===== config.mk =====
export PLATFORM = asap7
export DESIGN_NAME = elastic_pipe_flat
export DESIGN_NICKNAME = d
export VERILOG_FILES = /design/src/rtl/elastic_pipe_if.sv /design/src/rtl/elastic_pipe.sv /design/src/flat_wrapper.sv
export SDC_FILE = /design/constraint.sdc
export NUM_CORES = 1
export LEC_CHECK = 0
export BUFFER_PORTS_ARGS = -buffer_cell BUFx4_ASAP7_75t_R
export CAP_MARGIN = 10
export CORE_UTILIZATION = 53
export CORNER = BC
export CTS_CLUSTER_SIZE = 40
export DETAILED_ROUTE_END_ITERATION = 10
export GPL_TIMING_DRIVEN = 0
export PLACE_DENSITY = 0.8
export SETUP_SLACK_MARGIN = 2.0
export SLEW_MARGIN = 20
export SYNTH_ARGS = -nofsm -noshare
export SYNTH_HDL_FRONTEND = slang
export SYNTH_SLANG_ARGS = --single-unit
export TNS_END_PERCENT = 30

===== constraint.sdc =====
# times in ps, capacitances in fF
create_clock -name clk -period 233 [get_ports clk]
set_clock_uncertainty 20 [all_clocks]
set_input_delay 0 -clock clk [delete_from_list [all_inputs] [get_ports clk]]
set_output_delay 0 -clock clk [all_outputs]
set_load 5 [all_outputs]

===== src/rtl/elastic_pipe_if.sv =====
// Handshake bundle for elastic_pipe: upstream push, downstream pop, flush and fill level.
// The master side drives stimulus; the slave side is the pipe itself.
interface elastic_pipe_if #(
    parameter int W     = 8,
    parameter int DEPTH = 2
);
    localparam int OCC_W = $clog2(DEPTH + 2);

    logic             flush;
    logic             in_valid;
    logic [W-1:0]     in_data;
    logic             in_ready;
    logic             out_valid;
    logic [W-1:0]     out_data;
    logic             out_ready;
    logic [OCC_W-1:0] occupancy;

    modport master (
        output flush, in_valid, in_data, out_ready,
        input  in_ready, out_valid, out_data, occupancy
    );

    modport slave (
        input  flush, in_valid, in_data, out_ready,
        output in_ready, out_valid, out_data, occupancy
    );
endinterface


===== src/rtl/elastic_pipe.sv =====
// DEPTH-stage valid/ready register pipeline with bubble collapsing, flush and fill count.
// Define ELASTIC_PIPE_SKID_EN to add a one-entry input skid and a registered in_ready.
module elastic_pipe #(
    parameter int W     = 8,
    parameter int DEPTH = 2
) (
    input  logic          clk,
    input  logic          rst_n,
    elastic_pipe_if.slave bus
);
    localparam int OCC_W = $clog2(DEPTH + 2);

    logic [DEPTH-1:0]        vld_pipe;
    logic [DEPTH-1:0][W-1:0] data_pipe;
    logic [DEPTH-1:0]        adv;
    logic [DEPTH-1:0]        inc;
    logic [OCC_W-1:0]        occ;
    logic                    s0_open;
    logic                    s0_load;
    logic [W-1:0]            s0_data;
    logic                    in_xfer;
    logic                    out_xfer;

    // Advance propagates backward from the output: a stage moves when its
    // successor is empty or moving, so bubbles collapse under an output stall.
    always_comb begin
        adv = '0;
        adv[DEPTH-1] = vld_pipe[DEPTH-1] && bus.out_ready && !bus.flush;
        for (int s = DEPTH - 2; s >= 0; s--)
            adv[s] = vld_pipe[s] && (!vld_pipe[s+1] || adv[s+1]);
    end

    always_comb begin
        inc = '0;
        inc[0] = s0_load;
        for (int s = 1; s < DEPTH; s++)
            inc[s] = adv[s-1];
    end

    assign s0_open       = !vld_pipe[0] || adv[0];
    assign out_xfer      = adv[DEPTH-1];
    assign bus.out_valid = vld_pipe[DEPTH-1] && !bus.flush;
    assign bus.out_data  = data_pipe[DEPTH-1];
    assign bus.occupancy = occ;

`ifdef ELASTIC_PIPE_SKID_EN
    logic         skid_vld;
    logic [W-1:0] skid_data;

    // in_ready comes straight off the skid flop; flush is gated internally.
    assign bus.in_ready = !skid_vld;
    assign in_xfer      = bus.in_valid && !skid_vld && !bus.flush;
    assign s0_load      = s0_open && (skid_vld || in_xfer);
    assign s0_data      = skid_vld ? skid_data : bus.in_data;

    always_ff @(posedge clk) begin
        if (!rst_n) begin
            skid_vld  <= 1'b0;
            skid_data <= '0;
        end else if (bus.flush) begin
            skid_vld  <= 1'b0;
        end else if (skid_vld) begin
            if (s0_open) skid_vld <= 1'b0;
        end else if (in_xfer && !s0_open) begin
            skid_vld  <= 1'b1;
            skid_data <= bus.in_data;
        end
    end
`else
    assign bus.in_ready = !bus.flush && s0_open;
    assign in_xfer      = bus.in_valid && bus.in_ready;
    assign s0_load      = in_xfer;
    assign s0_data      = bus.in_data;
`endif

    always_ff @(posedge clk) begin
        if (!rst_n) begin
            vld_pipe  <= '0;
            data_pipe <= '0;
        end else if (bus.flush) begin
            vld_pipe  <= '0;
        end else begin
            vld_pipe <= inc | (vld_pipe & ~adv);
            if (inc[0]) data_pipe[0] <= s0_data;
            for (int s = 1; s < DEPTH; s++)
                if (inc[s]) data_pipe[s] <= data_pipe[s-1];
        end
    end

    always_ff @(posedge clk) begin
        if (!rst_n)                     occ <= '0;
        else if (bus.flush)             occ <= '0;
        else if (in_xfer && !out_xfer)  occ <= occ + OCC_W'(1);
        else if (out_xfer && !in_xfer)  occ <= occ - OCC_W'(1);
    end
endmodule


===== src/flat_wrapper.sv =====
// flat-port wrapper written by rule: the top's interface ports become plain ports
module elastic_pipe_flat 
#(
    parameter int W     = 8,
    parameter int DEPTH = 2
)
  (clk, rst_n, bus_flush, bus_in_valid, bus_in_data, bus_out_ready, bus_in_ready, bus_out_valid, bus_out_data, bus_occupancy);
  elastic_pipe_if #(.W(W), .DEPTH(DEPTH)) bus_i ();
  input  logic clk;
  input  logic rst_n;
  input wire logic [$bits(bus_i.flush)-1:0] bus_flush;
  input wire logic [$bits(bus_i.in_valid)-1:0] bus_in_valid;
  input wire logic [$bits(bus_i.in_data)-1:0] bus_in_data;
  input wire logic [$bits(bus_i.out_ready)-1:0] bus_out_ready;
  output wire logic [$bits(bus_i.in_ready)-1:0] bus_in_ready;
  output wire logic [$bits(bus_i.out_valid)-1:0] bus_out_valid;
  output wire logic [$bits(bus_i.out_data)-1:0] bus_out_data;
  output wire logic [$bits(bus_i.occupancy)-1:0] bus_occupancy;
  assign bus_i.flush = bus_flush;
  assign bus_i.in_valid = bus_in_valid;
  assign bus_i.in_data = bus_in_data;
  assign bus_i.out_ready = bus_out_ready;
  assign bus_in_ready = bus_i.in_ready;
  assign bus_out_valid = bus_i.out_valid;
  assign bus_out_data = bus_i.out_data;
  assign bus_occupancy = bus_i.occupancy;
  elastic_pipe #(.W(W), .DEPTH(DEPTH)) u_core (.clk(clk), .rst_n(rst_n), .bus(bus_i));
endmodule

===== asap7_excerpts/config.mk =====
# Some lines of asap7/config.mk
# The design's config.mk overrides what is set with ?=.
export DONT_USE_CELLS          = *x1p*_ASAP7* *xp*_ASAP7*
export DONT_USE_CELLS          += SDF* ICG*
export PLACE_DENSITY ?= 0.60
export MIN_ROUTING_LAYER       ?= M2
export MIN_CLK_ROUTING_LAYER   ?= M4
export MAX_ROUTING_LAYER       ?= M7

===== asap7_excerpts/tech.lef =====
# Some lines of asap7/lef/asap7_tech_1x_201209.lef
LAYER M2
  TYPE ROUTING ;
  DIRECTION HORIZONTAL ;
  WIDTH 0.018 ;
  PITCH 0.045 0.036 ;
END M2
LAYER M3
  TYPE ROUTING ;
  DIRECTION VERTICAL ;
  PITCH 0.036 ;
  WIDTH 0.018 ;
END M3
LAYER M4
  TYPE ROUTING ;
  DIRECTION HORIZONTAL ;
  PITCH 0.048 ;
  WIDTH 0.024 ;
END M4
LAYER M5
  TYPE ROUTING ;
  DIRECTION VERTICAL ;
  PITCH 0.048 ;
  WIDTH 0.024 ;
END M5
LAYER M6
  TYPE ROUTING ;
  DIRECTION HORIZONTAL ;
  PITCH 0.064 ;
  WIDTH 0.032 ;
END M6
LAYER M7
  TYPE ROUTING ;
  DIRECTION VERTICAL ;
  PITCH 0.064 ;
  WIDTH 0.032 ;
  TYPE ROUTING ;
  DIRECTION VERTICAL ;
END M7
# Some lines of asap7/lef/asap7sc7p5t_28_R_1x_220121a.lef
SITE asap7sc7p5t
  CLASS CORE ;
  SIZE 0.054 BY 0.270 ;
END asap7sc7p5t

===== asap7_excerpts/setRC.tcl =====
# Some lines of asap7/setRC.tcl
# Resistance in kohm and capacitance in fF, per um of wire. Final timing uses extracted values instead.
set_layer_rc -layer M2 -resistance 4.62311E-02 -capacitance 1.84542E-01
set_layer_rc -layer M3 -resistance 3.63251E-02 -capacitance 1.53955E-01
set_layer_rc -layer M4 -resistance 2.03083E-02 -capacitance 1.89434E-01
set_layer_rc -layer M5 -resistance 1.93005E-02 -capacitance 1.71593E-01
set_layer_rc -layer M6 -resistance 1.18619E-02 -capacitance 1.76146E-01
set_layer_rc -layer M7 -resistance 1.25311E-02 -capacitance 1.47030E-01
set_wire_rc -signal -resistance 3.23151E-02 -capacitance 1.73323E-01
set_wire_rc -clock -resistance 5.13971E-02 -capacitance 1.44549E-01

===== asap7_excerpts/cells.lib =====
/* Excerpt of the cell library that the flow read, with its values unchanged. It holds, for a
   selection of cell families, the type with the most instances after synthesis of run 1. Some cells
   of the worst setup path after layout of run 1 are included. Delay tables are given for some arcs
   of that path. Further tables are examples, with their first few index points only. All files have
   the units and conditions of the first. Everything else is left out. */
/* asap7/lib/NLDM/asap7sc7p5t_INVBUF_RVT_FF_nldm_220122.lib.gz */
library (asap7sc7p5t_INVBUF_RVT_FF_nldm_211120) {
  delay_model : table_lookup;
  capacitive_load_unit (1,ff);
  leakage_power_unit : "1pW";
  time_unit : "1ps";
  voltage_unit : "1V";
  input_threshold_pct_fall : 50;
  input_threshold_pct_rise : 50;
  nom_temperature : 0;
  nom_voltage : 0.77;
  output_threshold_pct_fall : 50;
  output_threshold_pct_rise : 50;
  slew_lower_threshold_pct_fall : 10;
  slew_lower_threshold_pct_rise : 10;
  slew_upper_threshold_pct_fall : 90;
  slew_upper_threshold_pct_rise : 90;
  operating_conditions (PVT_0P77V_0C) {
    process : 1;
    temperature : 0;
    voltage : 0.77;
  }
  cell (BUFx2_ASAP7_75t_R) {
    area : 0.0729;
    leakage_power () {
      value : 86.9786;
    }
    pin (Y) {
      direction : output;
      function : "A";
    }
    pin (A) {
      direction : input;
      capacitance : 0.577042;
      rise_capacitance : 0.577042;
      fall_capacitance : 0.576706;
    }
  }
  cell (INVx1_ASAP7_75t_R) {
    area : 0.04374;
    leakage_power () {
      value : 32.6162;
    }
    pin (Y) {
      direction : output;
      function : "!A";
    }
    pin (A) {
      direction : input;
      capacitance : 0.683716;
      rise_capacitance : 0.683678;
      fall_capacitance : 0.683716;
    }
  }
}
/* asap7/lib/NLDM/asap7sc7p5t_OA_RVT_FF_nldm_211120.lib.gz */
library (asap7sc7p5t_OA_RVT_FF_nldm_211120) {
  lu_table_template (delay_template_7x7_x1) {
    variable_1 : input_net_transition;
    variable_2 : total_output_net_capacitance;
  }
  power_lut_template (power_template_7x7_x1) {
    variable_1 : input_transition_time;
    variable_2 : total_output_net_capacitance;
  }
  cell (OA211x2_ASAP7_75t_R) {
    area : 0.11664;
    leakage_power () {
      value : 109.87;
    }
    pin (Y) {
      direction : output;
      function : "(A1 * B * C) + (A2 * B * C)";
      internal_power () {
        related_pin : "C";
        when : "(!A1 * A2 * B)";
        rise_power (power_template_7x7_x1) {
          index_1 ("5, 10, 20");
          index_2 ("1.44, 2.88");
          values ( \
            "0.241871, 0.248194", \
            "0.239628, 0.245737", \
            "0.236844, 0.242005" \
          );
        }
      }
    }
    pin (A1) {
      direction : input;
      capacitance : 0.541166;
      rise_capacitance : 0.536639;
      fall_capacitance : 0.541166;
    }
    pin (A2) {
      direction : input;
      capacitance : 0.570419;
      rise_capacitance : 0.570067;
      fall_capacitance : 0.570419;
    }
    pin (B) {
      direction : input;
      capacitance : 0.437017;
      rise_capacitance : 0.437017;
      fall_capacitance : 0.430291;
    }
    pin (C) {
      direction : input;
      capacitance : 0.447261;
      rise_capacitance : 0.447261;
      fall_capacitance : 0.439142;
    }
  }
  cell (OAI21x1_ASAP7_75t_R) {
    area : 0.11664;
    pin (Y) {
      direction : output;
      function : "(!A1 * !A2) + (!B)";
      timing () {
        related_pin : "A1";
        timing_sense : negative_unate;
        timing_type : combinational;
        cell_rise (delay_template_7x7_x1) {
          index_1 ("5, 10, 20, 40, 80, 160, 320");
          index_2 ("0.72, 1.44, 2.88, 5.76, 11.52, 23.04, 46.08");
          values ( \
            "7.6241, 9.54004, 13.247, 20.5936, 35.1885, 64.3767, 122.719", \
            "9.12952, 11.0154, 14.7337, 22.0504, 36.7651, 65.9289, 124.215", \
            "11.6419, 13.9745, 17.9575, 25.3339, 39.8842, 68.9281, 127.262", \
            "15.0582, 18.0923, 23.2044, 31.831, 46.4458, 75.3441, 133.735", \
            "19.9028, 23.8258, 30.5066, 41.588, 58.9753, 88.3953, 146.111", \
            "27.3357, 32.2726, 40.6349, 55.1452, 78.124, 113.971, 172.629", \
            "39.0794, 45.3435, 56.0742, 74.0835, 104.022, 150.002, 223.298" \
          );
        }
      }
    }
    pin (A1) {
      direction : input;
      capacitance : 1.23921;
      rise_capacitance : 1.23921;
      fall_capacitance : 1.22492;
    }
    pin (A2) {
      direction : input;
      capacitance : 1.07892;
      rise_capacitance : 1.07761;
      fall_capacitance : 1.07892;
    }
    pin (B) {
      direction : input;
      capacitance : 1.37889;
      rise_capacitance : 1.37827;
      fall_capacitance : 1.37889;
    }
  }
}
/* asap7/lib/NLDM/asap7sc7p5t_SIMPLE_RVT_FF_nldm_211120.lib.gz */
library (asap7sc7p5t_SIMPLE_RVT_FF_nldm_250407) {
  lu_table_template (delay_template_7x7) {
    variable_1 : input_net_transition;
    variable_2 : total_output_net_capacitance;
  }
  cell (NAND2x1_ASAP7_75t_R) {
    area : 0.08748;
    cell_leakage_power : 73.0228;
    leakage_power () {
      value : 73.0228;
    }
    pin (Y) {
      direction : output;
      function : "(!A) + (!B)";
    }
    pin (A) {
      direction : input;
      capacitance : 1.07898;
      rise_capacitance : 1.07898;
      fall_capacitance : 1.04531;
    }
    pin (B) {
      direction : input;
      capacitance : 1.08055;
      rise_capacitance : 1.07894;
      fall_capacitance : 1.08055;
    }
  }
  cell (OR3x1_ASAP7_75t_R) {
    area : 0.08748;
    pin (Y) {
      direction : output;
      function : "(A) + (B) + (C)";
      timing () {
        related_pin : "C";
        timing_sense : positive_unate;
        timing_type : combinational;
        cell_fall (delay_template_7x7) {
          index_1 ("5, 10, 20, 40, 80, 160, 320");
          index_2 ("0.72, 1.44, 2.88, 5.76, 11.52, 23.04, 46.08");
          values ( \
            "19.7481, 22.3152, 26.5745, 33.9556, 47.627, 74.3527, 127.546", \
            "20.6325, 23.1986, 27.4568, 34.8433, 48.5186, 75.2448, 128.466", \
            "22.3352, 24.8895, 29.1497, 36.5426, 50.231, 76.9363, 130.167", \
            "24.8863, 27.5249, 31.9081, 39.4055, 53.1461, 79.8719, 133.097", \
            "28.8688, 31.6153, 36.1276, 43.787, 57.6517, 84.5071, 137.781", \
            "35.5537, 38.5003, 43.2339, 51.0964, 65.1403, 92.0723, 145.468", \
            "46.9844, 50.262, 55.4162, 63.687, 78.1133, 105.19, 158.615" \
          );
        }
      }
    }
    pin (A) {
      direction : input;
      capacitance : 0.653695;
      rise_capacitance : 0.653695;
      fall_capacitance : 0.652467;
    }
    pin (B) {
      direction : input;
      capacitance : 0.613187;
      rise_capacitance : 0.60146;
      fall_capacitance : 0.613187;
    }
    pin (C) {
      direction : input;
      capacitance : 0.646268;
      rise_capacitance : 0.633163;
      fall_capacitance : 0.646268;
    }
  }
}
/* asap7/lib/NLDM/asap7sc7p5t_SEQ_RVT_FF_nldm_220123.lib */
library (asap7sc7p5t_SEQ_RVT_FF_nldm_220123) {
  power_lut_template (passive_power_template_7x1) {
    variable_1 : input_transition_time;
  }
  cell (DFFHQNx1_ASAP7_75t_R) {
    area : 0.2916;
    leakage_power () {
      value : 150.698;
    }
    pin (QN) {
      direction : output;
      function : "IQN";
    }
    pin (CLK) {
      direction : input;
      capacitance : 0.52201;
      rise_capacitance : 0.517449;
      fall_capacitance : 0.52201;
      internal_power () {
        when : "(!D * !QN)";
        fall_power (passive_power_template_7x1) {
          index_1 ("5, 10, 20");
          values ( \
            "0.729938, 0.724046, 0.718802" \
          );
        }
      }
    }
    pin (D) {
      direction : input;
      capacitance : 0.62135;
      rise_capacitance : 0.62135;
      fall_capacitance : 0.619256;
    }
    ff (IQN,IQNN) {
      clocked_on : "CLK";
      next_state : "!D";
    }
  }
}

* The excerpt's cells in the synthesized netlist of run 1
** Instances and area
- INVx1 :: count 22, total area 0.962 µm²
- DFFHQNx1 :: count 20, total area 5.832 µm²
- OA211x2 :: count 17, total area 1.983 µm²
- NAND2x1 :: count 16, total area 1.400 µm²
- BUFx2 :: count 11, total area 0.802 µm²
- OR3x1 :: count 2, total area 0.175 µm²
- OAI21x1 :: count 1, total area 0.117 µm²
- types not in the excerpt (12) :: count 20, total area 2.202 µm²
- all cells :: count 109, total area 13.472 µm²

* Slew, load and delay along the final worst setup path of run 1
With extracted wires. A load is pins plus wire; the timer also models wire resistance, so a delay can differ from the table's value at that load.
** Start of the path
- Path type :: register to register
- Launch clock arrival :: 34.4 ps
** Arc by arc
- DFFHQNx1 :: pins CLK to QN, edges rise to rise, input wire delay 0.0 ps, input transition 26.2 ps, load capacitance 6.85 fF, arc delay 59.6 ps
- NOR3x2 :: pins A to Y, edges rise to fall, input wire delay 0.6 ps, input transition 49.5 ps, load capacitance 2.66 fF, arc delay 16.6 ps
- OR3x1 :: pins C to Y, edges fall to fall, input wire delay 0.1 ps, input transition 18.2 ps, load capacitance 1.96 fF, arc delay 26.1 ps
- BUFx2 :: pins A to Y, edges fall to fall, input wire delay 0.1 ps, input transition 15.0 ps, load capacitance 8.72 fF, arc delay 25.8 ps
- OAI21x1 :: pins A1 to Y, edges fall to rise, input wire delay 0.8 ps, input transition 26.1 ps, load capacitance 0.65 fF, arc delay 12.4 ps
- AO21x2 :: pins A1 to Y, edges rise to rise, input wire delay 0.0 ps, input transition 14.3 ps, load capacitance 0.76 fF, arc delay 15.5 ps
- BUFx2 :: pins A to Y, edges rise to rise, input wire delay 0.1 ps, input transition 6.5 ps, load capacitance 0.80 fF, arc delay 12.2 ps
** End of the path
- Arrival time :: 204.5 ps
- Required time :: 243.1 ps
- Setup slack :: 38.7 ps

==> reports/summary.md, run 1 <==
The number of clock buffers inserted by TritonCTS was 3; the flip-flop and latch area was 5.832 um^2. The area growth from synthesis to layout is 47.40%. The flip-flop cell with the highest count after synthesis was DFFHQNx1_ASAP7_75t_R.

The M2 track demand over resource in global routing came out at 14.99%. The worst hold path begins at bus_out_ready. In this run the tightest slew margin relative to its limit is 84.53%. The initial utilization of the core area, before any placement, comes to 55.80%. Setup repair after global routing left no endpoint under its margin. The run gives 0 as the total count of max-transition violations in the final report. For this run the aggregate overflow at the end of global routing stands at 0.

The count of nets left with antenna violations once routing finished came out at 0. Wires add up to 254 um. Clock latency on the worst-skew pair, taken at its later pin, is 35 ps. The region available for standard cell placement spans 24.14 um^2.

Timing-limited maximum frequency: 5146 MHz. Once the clock tree was built, the setup fixing pass inserted 0 buffers. VDD sags by at most 0.005992 V.

The worst reg2reg path startpoint was u_core.vld_pipe[1]. The worst hold path passes through 5 cells. The hold slack was 1.287 ps; the final critical delay including setup and external delays was 194.3 ps. The tools report the H-tree depth reported by CTS as 1. The number of iterations in the first detailed-routing pass was 3.

The run finished with clean final reports. The tools report the sum of negative setup slack as 0 ps. Summing every instance area after synthesis gives 13.47 um^2.

Ranked by total cell area, the synthesized netlist is headed by DFFHQNx1_ASAP7_75t_R, OA211x2_ASAP7_75t_R, NAND2x1_ASAP7_75t_R. The synthesized area per cell was 0.1236 um^2; the die extent in x was 7.041 um. Layout cell share with drive strength beyond 1: 58.38%. For this run, global-route usage on M3 was measured as 14.67%.

The layout has 115 filler cells. The tools report the cell at the root of the clock tree as BUFx2_ASAP7_75t_R. The run gives 0.4933 as the final RePlAce weighted congestion. The post-route DRC violation count was 0; the via total after detailed routing was 1,083.

The overall routing resource usage is 7.279%. The post-synthesis async set-or-reset flop share was 0%; the worst reg2reg path depth was 6. The number of port buffers was 23; the vias per cell was 5.182. The first routing iteration left 15 violations. Once the clock tree was built, the resizer swapped 0 gates to a different size. The sum of M3 wire segment lengths after detailed routing is 124 um, and the wire length per cell is 1.215 um. The power density over the cells is 13,200 nW/um^2. Maximum fanout along the worst path: 10.

The area of the multi-input gates is 5.497 um^2. Dividing the final minimum period by the clock period gives 83.41%. The slew at the pin with the worst max-slew slack was 49.51 ps; the share of Yosys cell area claimed by the top area cell type was 43.29%. STA classifies the critical path endpoint as a register.

The final count of hold timing violations was 0; the count of unique library cells instantiated by Yosys was 19. Counting instances in the post-synthesis netlist gives the leading cell types as INVx1_ASAP7_75t_R, DFFHQNx1_ASAP7_75t_R, OA211x2_ASAP7_75t_R. The worst setup path is of the register to register kind.

The half-perimeter wire length after placement is 166.3 um. The via count of the first global-routing pass is 1,163, and the number of maximum-capacitance violations is 0. The number of warning messages in the yosys log came out at 1. In the post-synthesis netlist, the cell with the most instances is INVx1_ASAP7_75t_R. The number of flip-flops and latches in the synthesized netlist works out to 20. After global routing, the most crowded layer is M2.

Counting every net in the synthesized netlist gives 122. After technology mapping, the gate count stands at 109. The worst endpoint required time was 243 ps. The tree built by TritonCTS fans out to 20 sinks.

The wire length of the first global-routing pass is 475 um, and the sequential-to-total area share from yosys stat is 43.29%. The setup check on the worst reg-to-reg path leaves a slack of 39 ps. The maximum buffer depth of the clock tree is 2, and the total power consumption of the routed design is 0.0002621 W.

For the setup-violating endpoint count in the final report, the log shows 0. For the worst setup path, the data arrival time is 204 ps. The path class of the tightest hold or removal check is input port to register. The die covers 49.58 um^2. The total leakage power was 12.58 nW.

0 antenna diodes ended up in the layout. TritonCTS built the clock tree. The worst register-to-register path ends at u_core.bus.occupancy[1]. The count of nets after finishing is 187. In this run the core area contains 18 standard-cell rows. The floorplan step set the die height to 7.041 um.

The global routing M4 resource utilization is 2.504%. In the final routing, the length of wire on M2 measures 103 um. The endpoint of the worst hold-timing path was u_core.bus.occupancy[0]. The clock transition at the registers of the reported paths was 26 ps. Entering global routing, the biggest net connects 13 pins.

In the detailed route, the total length drawn on M4 is 15 um. The tools report the startpoint class of the critical path as a register. The synthesized design spends more area on one cell type than any other, namely DFFHQNx1_ASAP7_75t_R.

During I/O placement, the number of pins put on the boundary was 25.
flip-flops by register name (all words and copies together) (netlist names):
register              cells
u_core.bus.occupancy      2
u_core.bus.out_data       8
u_core.data_pipe          8
u_core.vld_pipe           2
metrics by stage:
stage	setup slack, ps	util, %	instances	cell area, um^2
2_1_floorplan	44.45	-	109	13.47
3_3_place_gp	38.45	69.87	168	16.87
3_5_place_dp	37.92	69.87	168	16.87
4_1_cts	38.51	82.25	209	19.86
5_1_grt	32.25	82.25	209	19.86
6_report	38.67	82.25	209	19.86
power breakdown:
group	internal, W	leakage (nW)	switching (W)
sequential	0.000136	3.26	0.00000481
combinational	0.0000345	9.13	0.0000234
clock	0.0000200	0.179	0.0000432
total	0.000191	12.6	0.0000714
cell type report:
| cell class | instances | share of cell area (%) |
|---|---|---|
| Sequential cell | 20 | 29.37 |
| Multi-Input combinational cell | 53 | 27.68 |
| Timing Repair Buffer | 60 | 25.40 |
| Buffer | 14 | 5.947 |
| Tap cell | 36 | 5.286 |
| Inverter | 22 | 4.846 |
| Clock buffer | 3 | 1.101 |
| Clock inverter | 1 | 0.3671 |
timing repair:
| item | in CTS | in global routing |
|---|---|---|
| hold buffers | 37 | 0 |
| endpoints found under the setup margin | 0 | 0 |
| endpoints found under the hold margin | 14 | 0 |
cells by family (layout without fill, tap and decap cells):
family                 after synthesis  in the layout  share of synthesized area (%)
AO/OA/AOI/OAI                       25             25                          20.78
buffers and inverters               36            100                          15.91
flip-flops                          20             20                          43.29
AND/OR/NAND/NOR                     28             28                          20.02
per-layer routing:
metal	share of wire, %	up-vias
M7	0	-
M6	0	0
M5	4.3	0
M4	5.9	14
M3	49	39
M2	41	560
M1	-	470
critical path, stage by stage, from the launching register on:
cell                  delay [ps]
DFFHQNx1_ASAP7_75t_R          60
NOR3x2_ASAP7_75t_R            17
OR3x1_ASAP7_75t_R             26
BUFx2_ASAP7_75t_R             26
OAI21x1_ASAP7_75t_R           12
AO21x2_ASAP7_75t_R            15
BUFx2_ASAP7_75t_R             12
worst max path at each step:
stage / start / end / slack [ps] / depth (start not counted)
floorplan: u_core.vld_pipe[1] / u_core.bus.out_data[3] / 44 / 6
global placement: u_core.vld_pipe[1] / u_core.bus.out_data[4] / 38 / 6
detailed placement: u_core.vld_pipe[1] / u_core.bus.out_data[4] / 38 / 6
CTS: u_core.vld_pipe[1] / u_core.bus.occupancy[1] / 39 / 6
global route: u_core.vld_pipe[1] / u_core.bus.out_data[4] / 32 / 6
finish: u_core.vld_pipe[1] / u_core.bus.occupancy[1] / 39 / 6
layout by cell type, fill, tap and decap left out, types with 3 or more instances in the layout:
| master | count |
|---|---|
| AND3x1_ASAP7_75t_R | 3 |
| BUFx2_ASAP7_75t_R | 51 |
| BUFx4_ASAP7_75t_R | 23 |
| DFFHQNx1_ASAP7_75t_R | 20 |
| INVx1_ASAP7_75t_R | 22 |
| NAND2x1_ASAP7_75t_R | 16 |
| NOR2x1_ASAP7_75t_R | 3 |
| OA211x2_ASAP7_75t_R | 17 |
| OA21x2_ASAP7_75t_R | 3 |
No activity file was read; power rests on OpenSTA's default activity.
==> run 2: changes to the inputs <==
--- a/config.mk
+++ b/config.mk
@@ -5,6 +5,7 @@
 export SDC_FILE = /design/constraint.sdc
 export NUM_CORES = 1
 export LEC_CHECK = 0
+export ABC_AREA = 1
 export BUFFER_PORTS_ARGS = -buffer_cell BUFx4_ASAP7_75t_R
 export CAP_MARGIN = 10
 export CORE_UTILIZATION = 53
@@ -12,7 +13,7 @@
 export CTS_CLUSTER_SIZE = 40
 export DETAILED_ROUTE_END_ITERATION = 10
 export GPL_TIMING_DRIVEN = 0
-export PLACE_DENSITY = 0.8
+export PLACE_DENSITY = 0.79
 export SETUP_SLACK_MARGIN = 2.0
 export SLEW_MARGIN = 20
 export SYNTH_ARGS = -nofsm -noshare
==> constraint.sdc (replaced) <==
# times in ps, capacitances in fF
create_clock -name clk -period 180 [get_ports clk]
set_clock_uncertainty 20 [all_clocks]
set_input_delay 0 -clock clk [delete_from_list [all_inputs] [get_ports clk]]
set_output_delay 0 -clock clk [all_outputs]
set_load 5 [all_outputs]
==> run 2 against run 1 <==
Net effect:
- sequential share of layout area down 2.4 points
- register-to-register slack worse by 32 ps
- global-route usage up 0.77 points
- critical path type unchanged
- wire length up 20%
- cell count up 6.7%
- non-clock buffer count up 11
- flip-flop and latch count unchanged
- critical path depth unchanged
- count of clock-buffer cells in the layout unchanged
- area after synthesis up 4.0%
==> reports/summary.md, run 2 <==
Number of clock buffers inserted by TritonCTS: 3 (unchanged). Worst setup path endpoint: u_core.data_pipe[0]. The number of warning messages in the yosys log is 1 (unchanged), and the worst slew margin relative to its limit is 89.89% (+5.4 points).

The post-route DRC violation count was 0 (unchanged); the delay contributed by the slowest stage of the critical path was 47 ps (-13 ps). The number of port buffers is 24 (+4.3%). The number of nets with antenna violations after routing is 0 (unchanged). For the half-perimeter wire length after placement, the log shows 166.8 um (+0.30%). The via total after detailed routing is 1,209 (+12%). The power density over the cells came out at 16,080 nW/um^2 (+22%). The layout filler cell count was 96 (-17%). The signal on the critical path passes through AOI21x1 > AOI21x1 > NAND2x2 > BUFx3 > OAI21x1 > AOI21x1. The register share of total power is 52.7% (-1.1 points), and the number of cell rows is 18 (unchanged). The largest net degree at the start of global routing was 11 (-2); the number of flip-flops and latches in the synthesized netlist was 20 (unchanged).

The via count of the first global-routing pass was 1,251 (+7.6%); the H-tree depth reported by CTS was 1 (unchanged). TritonCTS built the clock tree. The tools report the global route total overflow as 0 (unchanged).

The part of the total power dissipated in the clock network is 20.9% (-3.2 points). Dominant cell type by area after synthesis: DFFHQNx1_ASAP7_75t_R. Sum of M3 wire segment lengths after detailed routing: 162 um (+31%).

The maximum buffer depth of the clock tree is 2 (unchanged). The worst path setup slack after routing is 6.622 ps (-32.04 ps), and the final critical delay including setup and external delays is 173.4 ps (-20.96 ps). The share of Yosys cell area claimed by the top area cell type was 41.62% (-1.7 points); the slew at the pin with the worst max-slew slack was 32.36 ps (-17.15 ps). Total length of routed M4 wires: 21 um (+40%). The logs give 0 (unchanged) for the setup-violating endpoint count in the final report and 123 (+0.82%) for the post-synthesis net count. The latest clock arrival within the worst-skew pair was 33 ps (-2 ps). The effective utilization at floorplan was 56.80% (+1.0 points); the switching power total was 0.00009769 W (+37%).

The run gives 9 (-6) as the DRC marker count from the first detailed-route iteration. Maximum fanout along the worst path: 4 (-6). The min-delay analysis places its worst path in the category input port to register. The synthesized area per cell works out to 0.1274 um^2 (+3.1%).

The wire length per cell is 1.368 um (+13%). The vias per cell was 5.422 (+4.6%); the number of instances in the synthesized netlist was 110 (+0.92%). The largest individual stage delay along the critical path comes from the cell DFFHQNx1_ASAP7_75t_R. The tools report the final standard cell count with taps included and fillers excluded as 223 (+6.7%).

The total count of max-transition violations in the final report came out at 0 (unchanged). The post-synthesis async set-or-reset flop share came out at 0% (unchanged). Worst endpoint required time: 185 ps (-58 ps). In the layout the commonest cells are BUFx2_ASAP7_75t_R, INVx1_ASAP7_75t_R, BUFx4_ASAP7_75t_R. The worst voltage drop across the vdd grid is 0.009208 V (+54%). Sorting the synthesized cells by how often they occur yields INVx1_ASAP7_75t_R, DFFHQNx1_ASAP7_75t_R, AOI21x1_ASAP7_75t_R. The endpoint kind of the worst setup timing path was a register.

The die height is 7.141 um (+1.4%), and the number of sinks driven by the clock tree is 20 (unchanged). For this run, the leading register cell type out of synthesis is DFFHQNx1_ASAP7_75t_R. The tools report the start point of the critical path as u_core.vld_pipe[1]. Timing-limited maximum frequency: 5768 MHz (+12%).

The sequential-to-total area share from yosys stat was 41.62% (-1.7 points). The compound-gate portion of the synthesized area came out at 28.72% (+7.9 points). Number of maximum-capacitance violations: 0 (unchanged).

The detailed router used layers up to and including M5. Ranked by total cell area, the synthesized netlist is headed by DFFHQNx1_ASAP7_75t_R, AOI21x1_ASAP7_75t_R, INVx1_ASAP7_75t_R. Clock tree synthesis selected as its root buffer the cell BUFx2_ASAP7_75t_R. Setup repair after global routing left no endpoint under its margin.

The final RePlAce weighted congestion was 0.5057 (+2.5%); the worst slack at placement was -6.402 ps (-44.32 ps). The logs give 13.21 nW (+5.1%) for the total leakage power and 14.01 um^2 (+4.0%) for the mapped cell area. The critical path arrival was 178 ps (-26 ps).

The startpoint identified for the worst register-to-register timing path is u_core.vld_pipe[1]. The worst setup slack for register-to-register paths is 7 ps (-32 ps). The layout cell share with drive strength beyond 1 is 55.61% (-2.8 points). The run gives 202 (+8.0%) as the count of nets after finishing. The final count of hold timing violations came out at 0 (unchanged).

The critical path is of the register to register type. The wire length of the first global-routing pass is 520 um (+9.5%). The fraction of the cycle the final worst path needs is 96.32% (+13 points). Number of iterations in the first detailed-routing pass: 2 (-1).

Clock transition at the registers of the reported paths: 24 ps (-2 ps). The switching portion of total power works out to 28.11% (+0.85 points). The combinational share of power was 26.4% (+4.3 points); the die extent in x was 7.141 um (+1.4%).

The tools report the critical register-to-register path endpoint as u_core.data_pipe[0]. The library cell used most frequently in the layout, excluding fill and tap cells, is BUFx2_ASAP7_75t_R. The count of inserted antenna diode cells is 0 (unchanged). The run gives 25 (unchanged) as the I/O pin count. For the core footprint, the log shows 24.67 um^2 (+2.2%). By area, the combinational part of the netlist is dominated by compound AO/OA/AOI/OAI gates. The worst reg2reg path depth came out at 6 (unchanged). Total wire length after detailed routing: 305 um (+20%).

The startpoint class of the critical path was a register. By instance count, the leading cell after synthesis is INVx1_ASAP7_75t_R. The run finished with clean final reports. For the total die area, the log shows 50.99 um^2 (+2.9%). The tools report the cell internal power dissipation as 0.0002499 W (+31%). The simple-gate share of the synthesized area was 13.94% (-6.1 points).

The count of unique library cells instantiated by Yosys was 20 (+1). The xor and xnor fraction of the mapped netlist area works out to 0% (unchanged). The area growth from synthesis to layout works out to 54.32%.

The instance count after placement with tap cells included is 170 (+1.2%), and the synthesized-area fraction occupied by adder cells is 0% (unchanged). The M2 wire length is 108 um (+4.9%), and the overall routing resource usage is 8.048% (+0.77 points). Counting stages on the worst path, the most repeated cell is AOI21x1_ASAP7_75t_R.
## run 2: cell types whose count changed after synthesis, sizes merged, moves of 2 or more
cell and change:
AOI21 +12, OA211 -9, BUF -3, OR3 -2, AO21 -2, INV +3, OAI21 +8, NAND2 -5
AND3 -2
## run 2: worst min-delay path by stage
stage	start	endpoint	slack (ps)	depth (start not counted)
floorplan	bus_in_data[0]	u_core.data_pipe[0]	-18	2
global placement	bus_in_data[1]	u_core.data_pipe[1]	0.5	3
detailed placement	bus_in_data[3]	u_core.data_pipe[3]	0.9	3
CTS	bus_flush	u_core.bus.occupancy[1]	1	7
global route	bus_out_ready	u_core.vld_pipe[1]	5	5
finish	bus_flush	u_core.bus.occupancy[0]	4	6
## run 2: kinds of logic (layout without fill, tap and decap cells)
family,Yosys count,in the layout
and+or+nand+nor,20,20
buffers and inverters,36,113
AOI/OAI and AO/OA,34,34
DFF,20,20
## run 2: per-stage QoR
| step | util, % | TNS (ps) | cell area, um^2 | power, W | hold slack (ps) |
|---|---|---|---|---|---|
| global route | 87.65 | 0 | 21.62 | 0.0003558 | 4.918 |
| global placement | 71.34 | -19.98 | 17.60 | 0.0002549 | 0.4569 |
| detailed placement | 71.34 | -20.41 | 17.60 | 0.0002555 | 0.8555 |
| CTS | 86.58 | 0 | 21.36 | 0.0003443 | 1.433 |
| finish | 87.65 | 0 | 21.62 | 0.0003476 | 3.875 |
| floorplan | - | -34.99 | 14.10 | 0.0002331 | -17.67 |
## run 2: power groups by stage
stage               Sequential (W)   Clock, W  Combinational (W)
floorplan                 0.000189          0          0.0000440
global placement          0.000190          0          0.0000653
detailed placement        0.000190          0          0.0000658
CTS                       0.000183  0.0000724          0.0000888
global route              0.000184  0.0000766          0.0000953
finish                    0.000183  0.0000726          0.0000917
## run 2: what timing repair did
action                                 4_1_cts  5_1_grt
endpoints found under the hold margin       20        0
setup endpoints to repair                    4       15
setup buffers                                2        3
hold buffers                                45        0
pin swaps                                    2        2
resized for setup                            1        0
## run 2: layout make-up
cell class	count	area, um^2	share of cell area, %
repair buffers	74	6.226	28.79
plain buffers	11	1.137	5.260
clock buffers	3	0.2187	1.011
inverters	25	1.123	5.192
flip-flops and latches	20	5.832	26.97
well taps	36	1.050	4.855
multi-input cells	54	6.036	27.92
## run 2: per-layer routing
metal / track usage (%) / vias up
M7: 0 / -
M6: 0 / 0
M5: 2.282 / 0
M4: 2.233 / 17
M3: 18.99 / 66
M2: 15.15 / 632
M1: - / 494
## run 2: worst max-delay path: cells and delay by family, from the launching register on
kind            cells  cell delay (ps)
flops               1               47
compound gates      4               59
buf+inv             1               19
simple gates        1               18
==> run 3: changes to the inputs <==
--- a/config.mk
+++ b/config.mk
@@ -8,12 +8,13 @@
 export ABC_AREA = 1
 export BUFFER_PORTS_ARGS = -buffer_cell BUFx4_ASAP7_75t_R
 export CAP_MARGIN = 10
-export CORE_UTILIZATION = 53
+export CORE_UTILIZATION = 54
 export CORNER = BC
+export CTS_BUF_LIST = BUFx4_ASAP7_75t_R BUFx8_ASAP7_75t_R
 export CTS_CLUSTER_SIZE = 40
 export DETAILED_ROUTE_END_ITERATION = 10
 export GPL_TIMING_DRIVEN = 0
-export PLACE_DENSITY = 0.79
+export PLACE_DENSITY = 0.81
 export SETUP_SLACK_MARGIN = 2.0
 export SLEW_MARGIN = 20
 export SYNTH_ARGS = -nofsm -noshare
==> run 3 against run 2 <==
Net effect:
- the flow now finishes with violations (negative setup slack)
- sequential power about the same
- die area decreased by 1.3%
- combinational power rose by 7.4%
- flip-flop and latch count unchanged
- via count up 9.2%
- utilization grew 5.1 points
- final area increased by 4.7%
- count of clock-buffer cells in the layout unchanged
- hold slack worse by 1.0 ps
- critical path type unchanged
- largest cell class unchanged
==> reports/summary.md, run 3 (synthesis results as in run 2) <==
For the final RePlAce weighted congestion, the log shows 0.4899 (-3.1%). Slowest cell on the critical path: DFFHQNx1_ASAP7_75t_R. The worst setup slack for register-to-register paths is -2 ps (-9 ps). For the maximum buffer depth of the clock tree, the log shows 2 (unchanged).

TritonCTS built the clock tree. Post-route DRC violation count: 0 (unchanged). Largest net degree at the start of global routing: 13 (+2). The final reports fail on negative setup slack. Overall routing resource usage: 9.852% (+1.8 points). The delay contributed by the slowest stage of the critical path works out to 46 ps (about the same). The worst register-to-register path begins at u_core.vld_pipe[1]. The critical path arrival is 201 ps (+23 ps).

The DRC marker count from the first detailed-route iteration is 9 (unchanged). The tools report the endpoint kind of the worst setup timing path as a register. The final standard cell count with taps included and fillers excluded is 234 (+4.9%). For the sum of negative setup slack, the log shows -2.388 ps (-2.388 ps). Slew at the pin with the worst max-slew slack: 35.05 ps (+2.687 ps).

The number of maximum-capacitance violations is 0 (unchanged), and the utilization after layout is 92.71% (+5.1 points). The worst endpoint required time was 199 ps (+15 ps). The area after detailed placement is 17.60 um^2 (unchanged), and the latest clock arrival within the worst-skew pair is 39 ps (+6 ps).

Setup repair after global routing could not meet its margin everywhere. The I/O pin count was 25 (unchanged). Die extent in x: 7.093 um (-0.67%). Fraction of the cycle the final worst path needs: 101.1% (+4.8 points). For the via count of the first global-routing pass, the log shows 1,276 (+2.0%). The run gives 57.41% (+0.61 points) as the effective utilization at floorplan.

The maximum fanout along the worst path is 8 (+4), and the wire length of the first global-routing pass is 604 um (+16%). The number of iterations in the first detailed-routing pass is 4 (+2). The wire length per cell is 1.650 um (+21%), and the count of nets after finishing is 212 (+5.0%).

The clock transition at the registers of the reported paths was 18 ps (-6 ps); the number of port buffers was 24 (unchanged). The power density over the cells is 17,000 nW/um^2 (+5.7%). The signal on the critical path passes through AOI21x1 > NOR2x1 > NAND2x2 > BUFx6f > NAND2x1 > OA211x2. The worst voltage drop across the vdd grid is 0.009512 V (+3.3%), and the vias per cell is 5.641 (+4.0%). The setup-violating endpoint count in the final report was 2 (+2).

The via total after detailed routing came out at 1,320 (+9.2%). For the timing-limited maximum frequency, the log shows 5493 MHz (-4.8%). The beginning of the worst hold path was rst_n. The post-route cell area is 22.63 um^2 (+4.7%). Final count of hold timing violations: 0 (unchanged). The number of sinks driven by the clock tree was 20 (unchanged).

The tools report the total count of max-transition violations in the final report as 0 (unchanged). The run gives 386 um (+27%) as the total wire length after detailed routing. The area growth from synthesis to layout is 61.50%.

Number of nets with antenna violations after routing: 0 (unchanged). The library cell used most frequently in the layout, excluding fill and tap cells, is BUFx2_ASAP7_75t_R. The run gives 1 (unchanged) as the H-tree depth reported by CTS. The worst reg2reg path depth works out to 6 (unchanged). The sum of M3 wire segment lengths after detailed routing was 205 um (+27%); the number of clock buffers inserted by TritonCTS was 3 (unchanged). The total leakage power came out at 14.17 nW (+7.2%). Critical register-to-register path endpoint: u_core.bus.out_data[4].

The tools report the core footprint as 24.41 um^2 (-1.1%). The critical path is of the register to register type. In the layout the commonest cells are BUFx2_ASAP7_75t_R, BUFx4_ASAP7_75t_R, INVx1_ASAP7_75t_R. The number of cell rows is 18 (unchanged). Half-perimeter wire length after placement: 166.5 um (-0.18%). The path with the worst hold slack has its endpoint at u_core.bus.out_data[7]. CTS placed an instance of BUFx4_ASAP7_75t_R at the clock tree root.

The total length of routed M4 wires came out at 36 um (+71%). The layout cell share with drive strength beyond 1 was 58.59% (+3.0 points). The startpoint class of the critical path was a register.

The tools report the global route total overflow as 0 (unchanged). The min-delay analysis places its worst path in the category input port to register. The flow ran to the end, but the final reports show violations. Count of inserted antenna diode cells: 0 (unchanged). Die height: 7.093 um (-0.67%). The total die area came out at 50.31 um^2 (-1.3%). The worst slew margin relative to its limit came out at 89.05% (-0.84 points). The tools report the M2 wire length as 124 um (+15%). The tools report the instance count after placement with tap cells included as 170 (unchanged).

The worst path setup slack after routing is -2.063 ps (-8.686 ps), and the final critical delay including setup and external delays is 182.1 ps (+8.686 ps). The instance count along the most critical hold path is 4 (-2).
==> run 3: how the worst max path moves through the flow <==
stage                        from                     end  slack, ps  cells past startpoint
2_1_floorplan  u_core.vld_pipe[1]     u_core.data_pipe[1]        -14                      6
3_3_place_gp   u_core.vld_pipe[1]     u_core.data_pipe[1]         -6                      6
3_5_place_dp   u_core.vld_pipe[1]  u_core.bus.out_data[3]         -7                      6
4_1_cts        u_core.vld_pipe[1]  u_core.bus.out_data[3]          1                      6
5_1_grt        u_core.vld_pipe[1]  u_core.bus.out_data[4]         -6                      6
6_report       u_core.vld_pipe[1]  u_core.bus.out_data[4]         -2                      6
==> run 3: critical path: cells and delay by family (launching register included) <==
kind / cells / cell delay, ps
AO/OA/AOI/OAI: 2 / 49
flip-flops: 1 / 46
AND/OR/NAND/NOR: 3 / 45
buffers and inverters: 1 / 19
==> run 3: area by class of cell <==
cell class | count | area (um^2)
Tap cell | 36 | 1.050
Multi-Input combinational cell | 54 | 6.094
Clock inverter | 1 | 0.07290
Buffer | 11 | 1.137
Inverter | 25 | 1.123
Clock buffer | 3 | 0.3062
Sequential cell | 20 | 5.832
Fill cell | 69 | 1.779
Timing Repair Buffer | 84 | 7.013
==> run 3: layer usage <==
layer,track usage [%],part of all wire (%),vias to the layer above
M7,0,0.78,-
M4,2.588,9.3,22
M1,-,-,515
M3,22.67,53,93
M6,0,0,2
M2,18.24,32,686
M5,3.925,4.4,2
==> run 3: where the power goes <==
part	internal [W]	total, W	leakage (nW)	switching, W
clock network	0.0000432	0.000102	0.277	0.0000589
logic	0.0000539	0.0000985	10.6	0.0000446
registers	0.000177	0.000184	3.26	0.00000706
total	0.000274	0.000385	14.2	0.000111
==> run 3: stage by stage <==
step / total power [W] / hold WS (ps) / setup WS, ps
floorplan: 0.0002331 / -17.67 / -13.65
global placement: 0.0002548 / 0.4435 / -5.535
detailed placement: 0.0002555 / 0.6881 / -7.185
CTS: 0.0003759 / 0.2106 / 1.233
global route: 0.0003926 / 1.679 / -6.036
finish: 0.0003847 / 2.848 / -2.063
==> run 3: what timing repair did <==
item	in CTS	in global routing
gates resized for setup	1	3
gates cloned	0	1
setup buffers	2	5
pin swaps	2	2
endpoints found under the hold margin	20	0
endpoints found under the setup margin	4	17
hold buffers	52	0
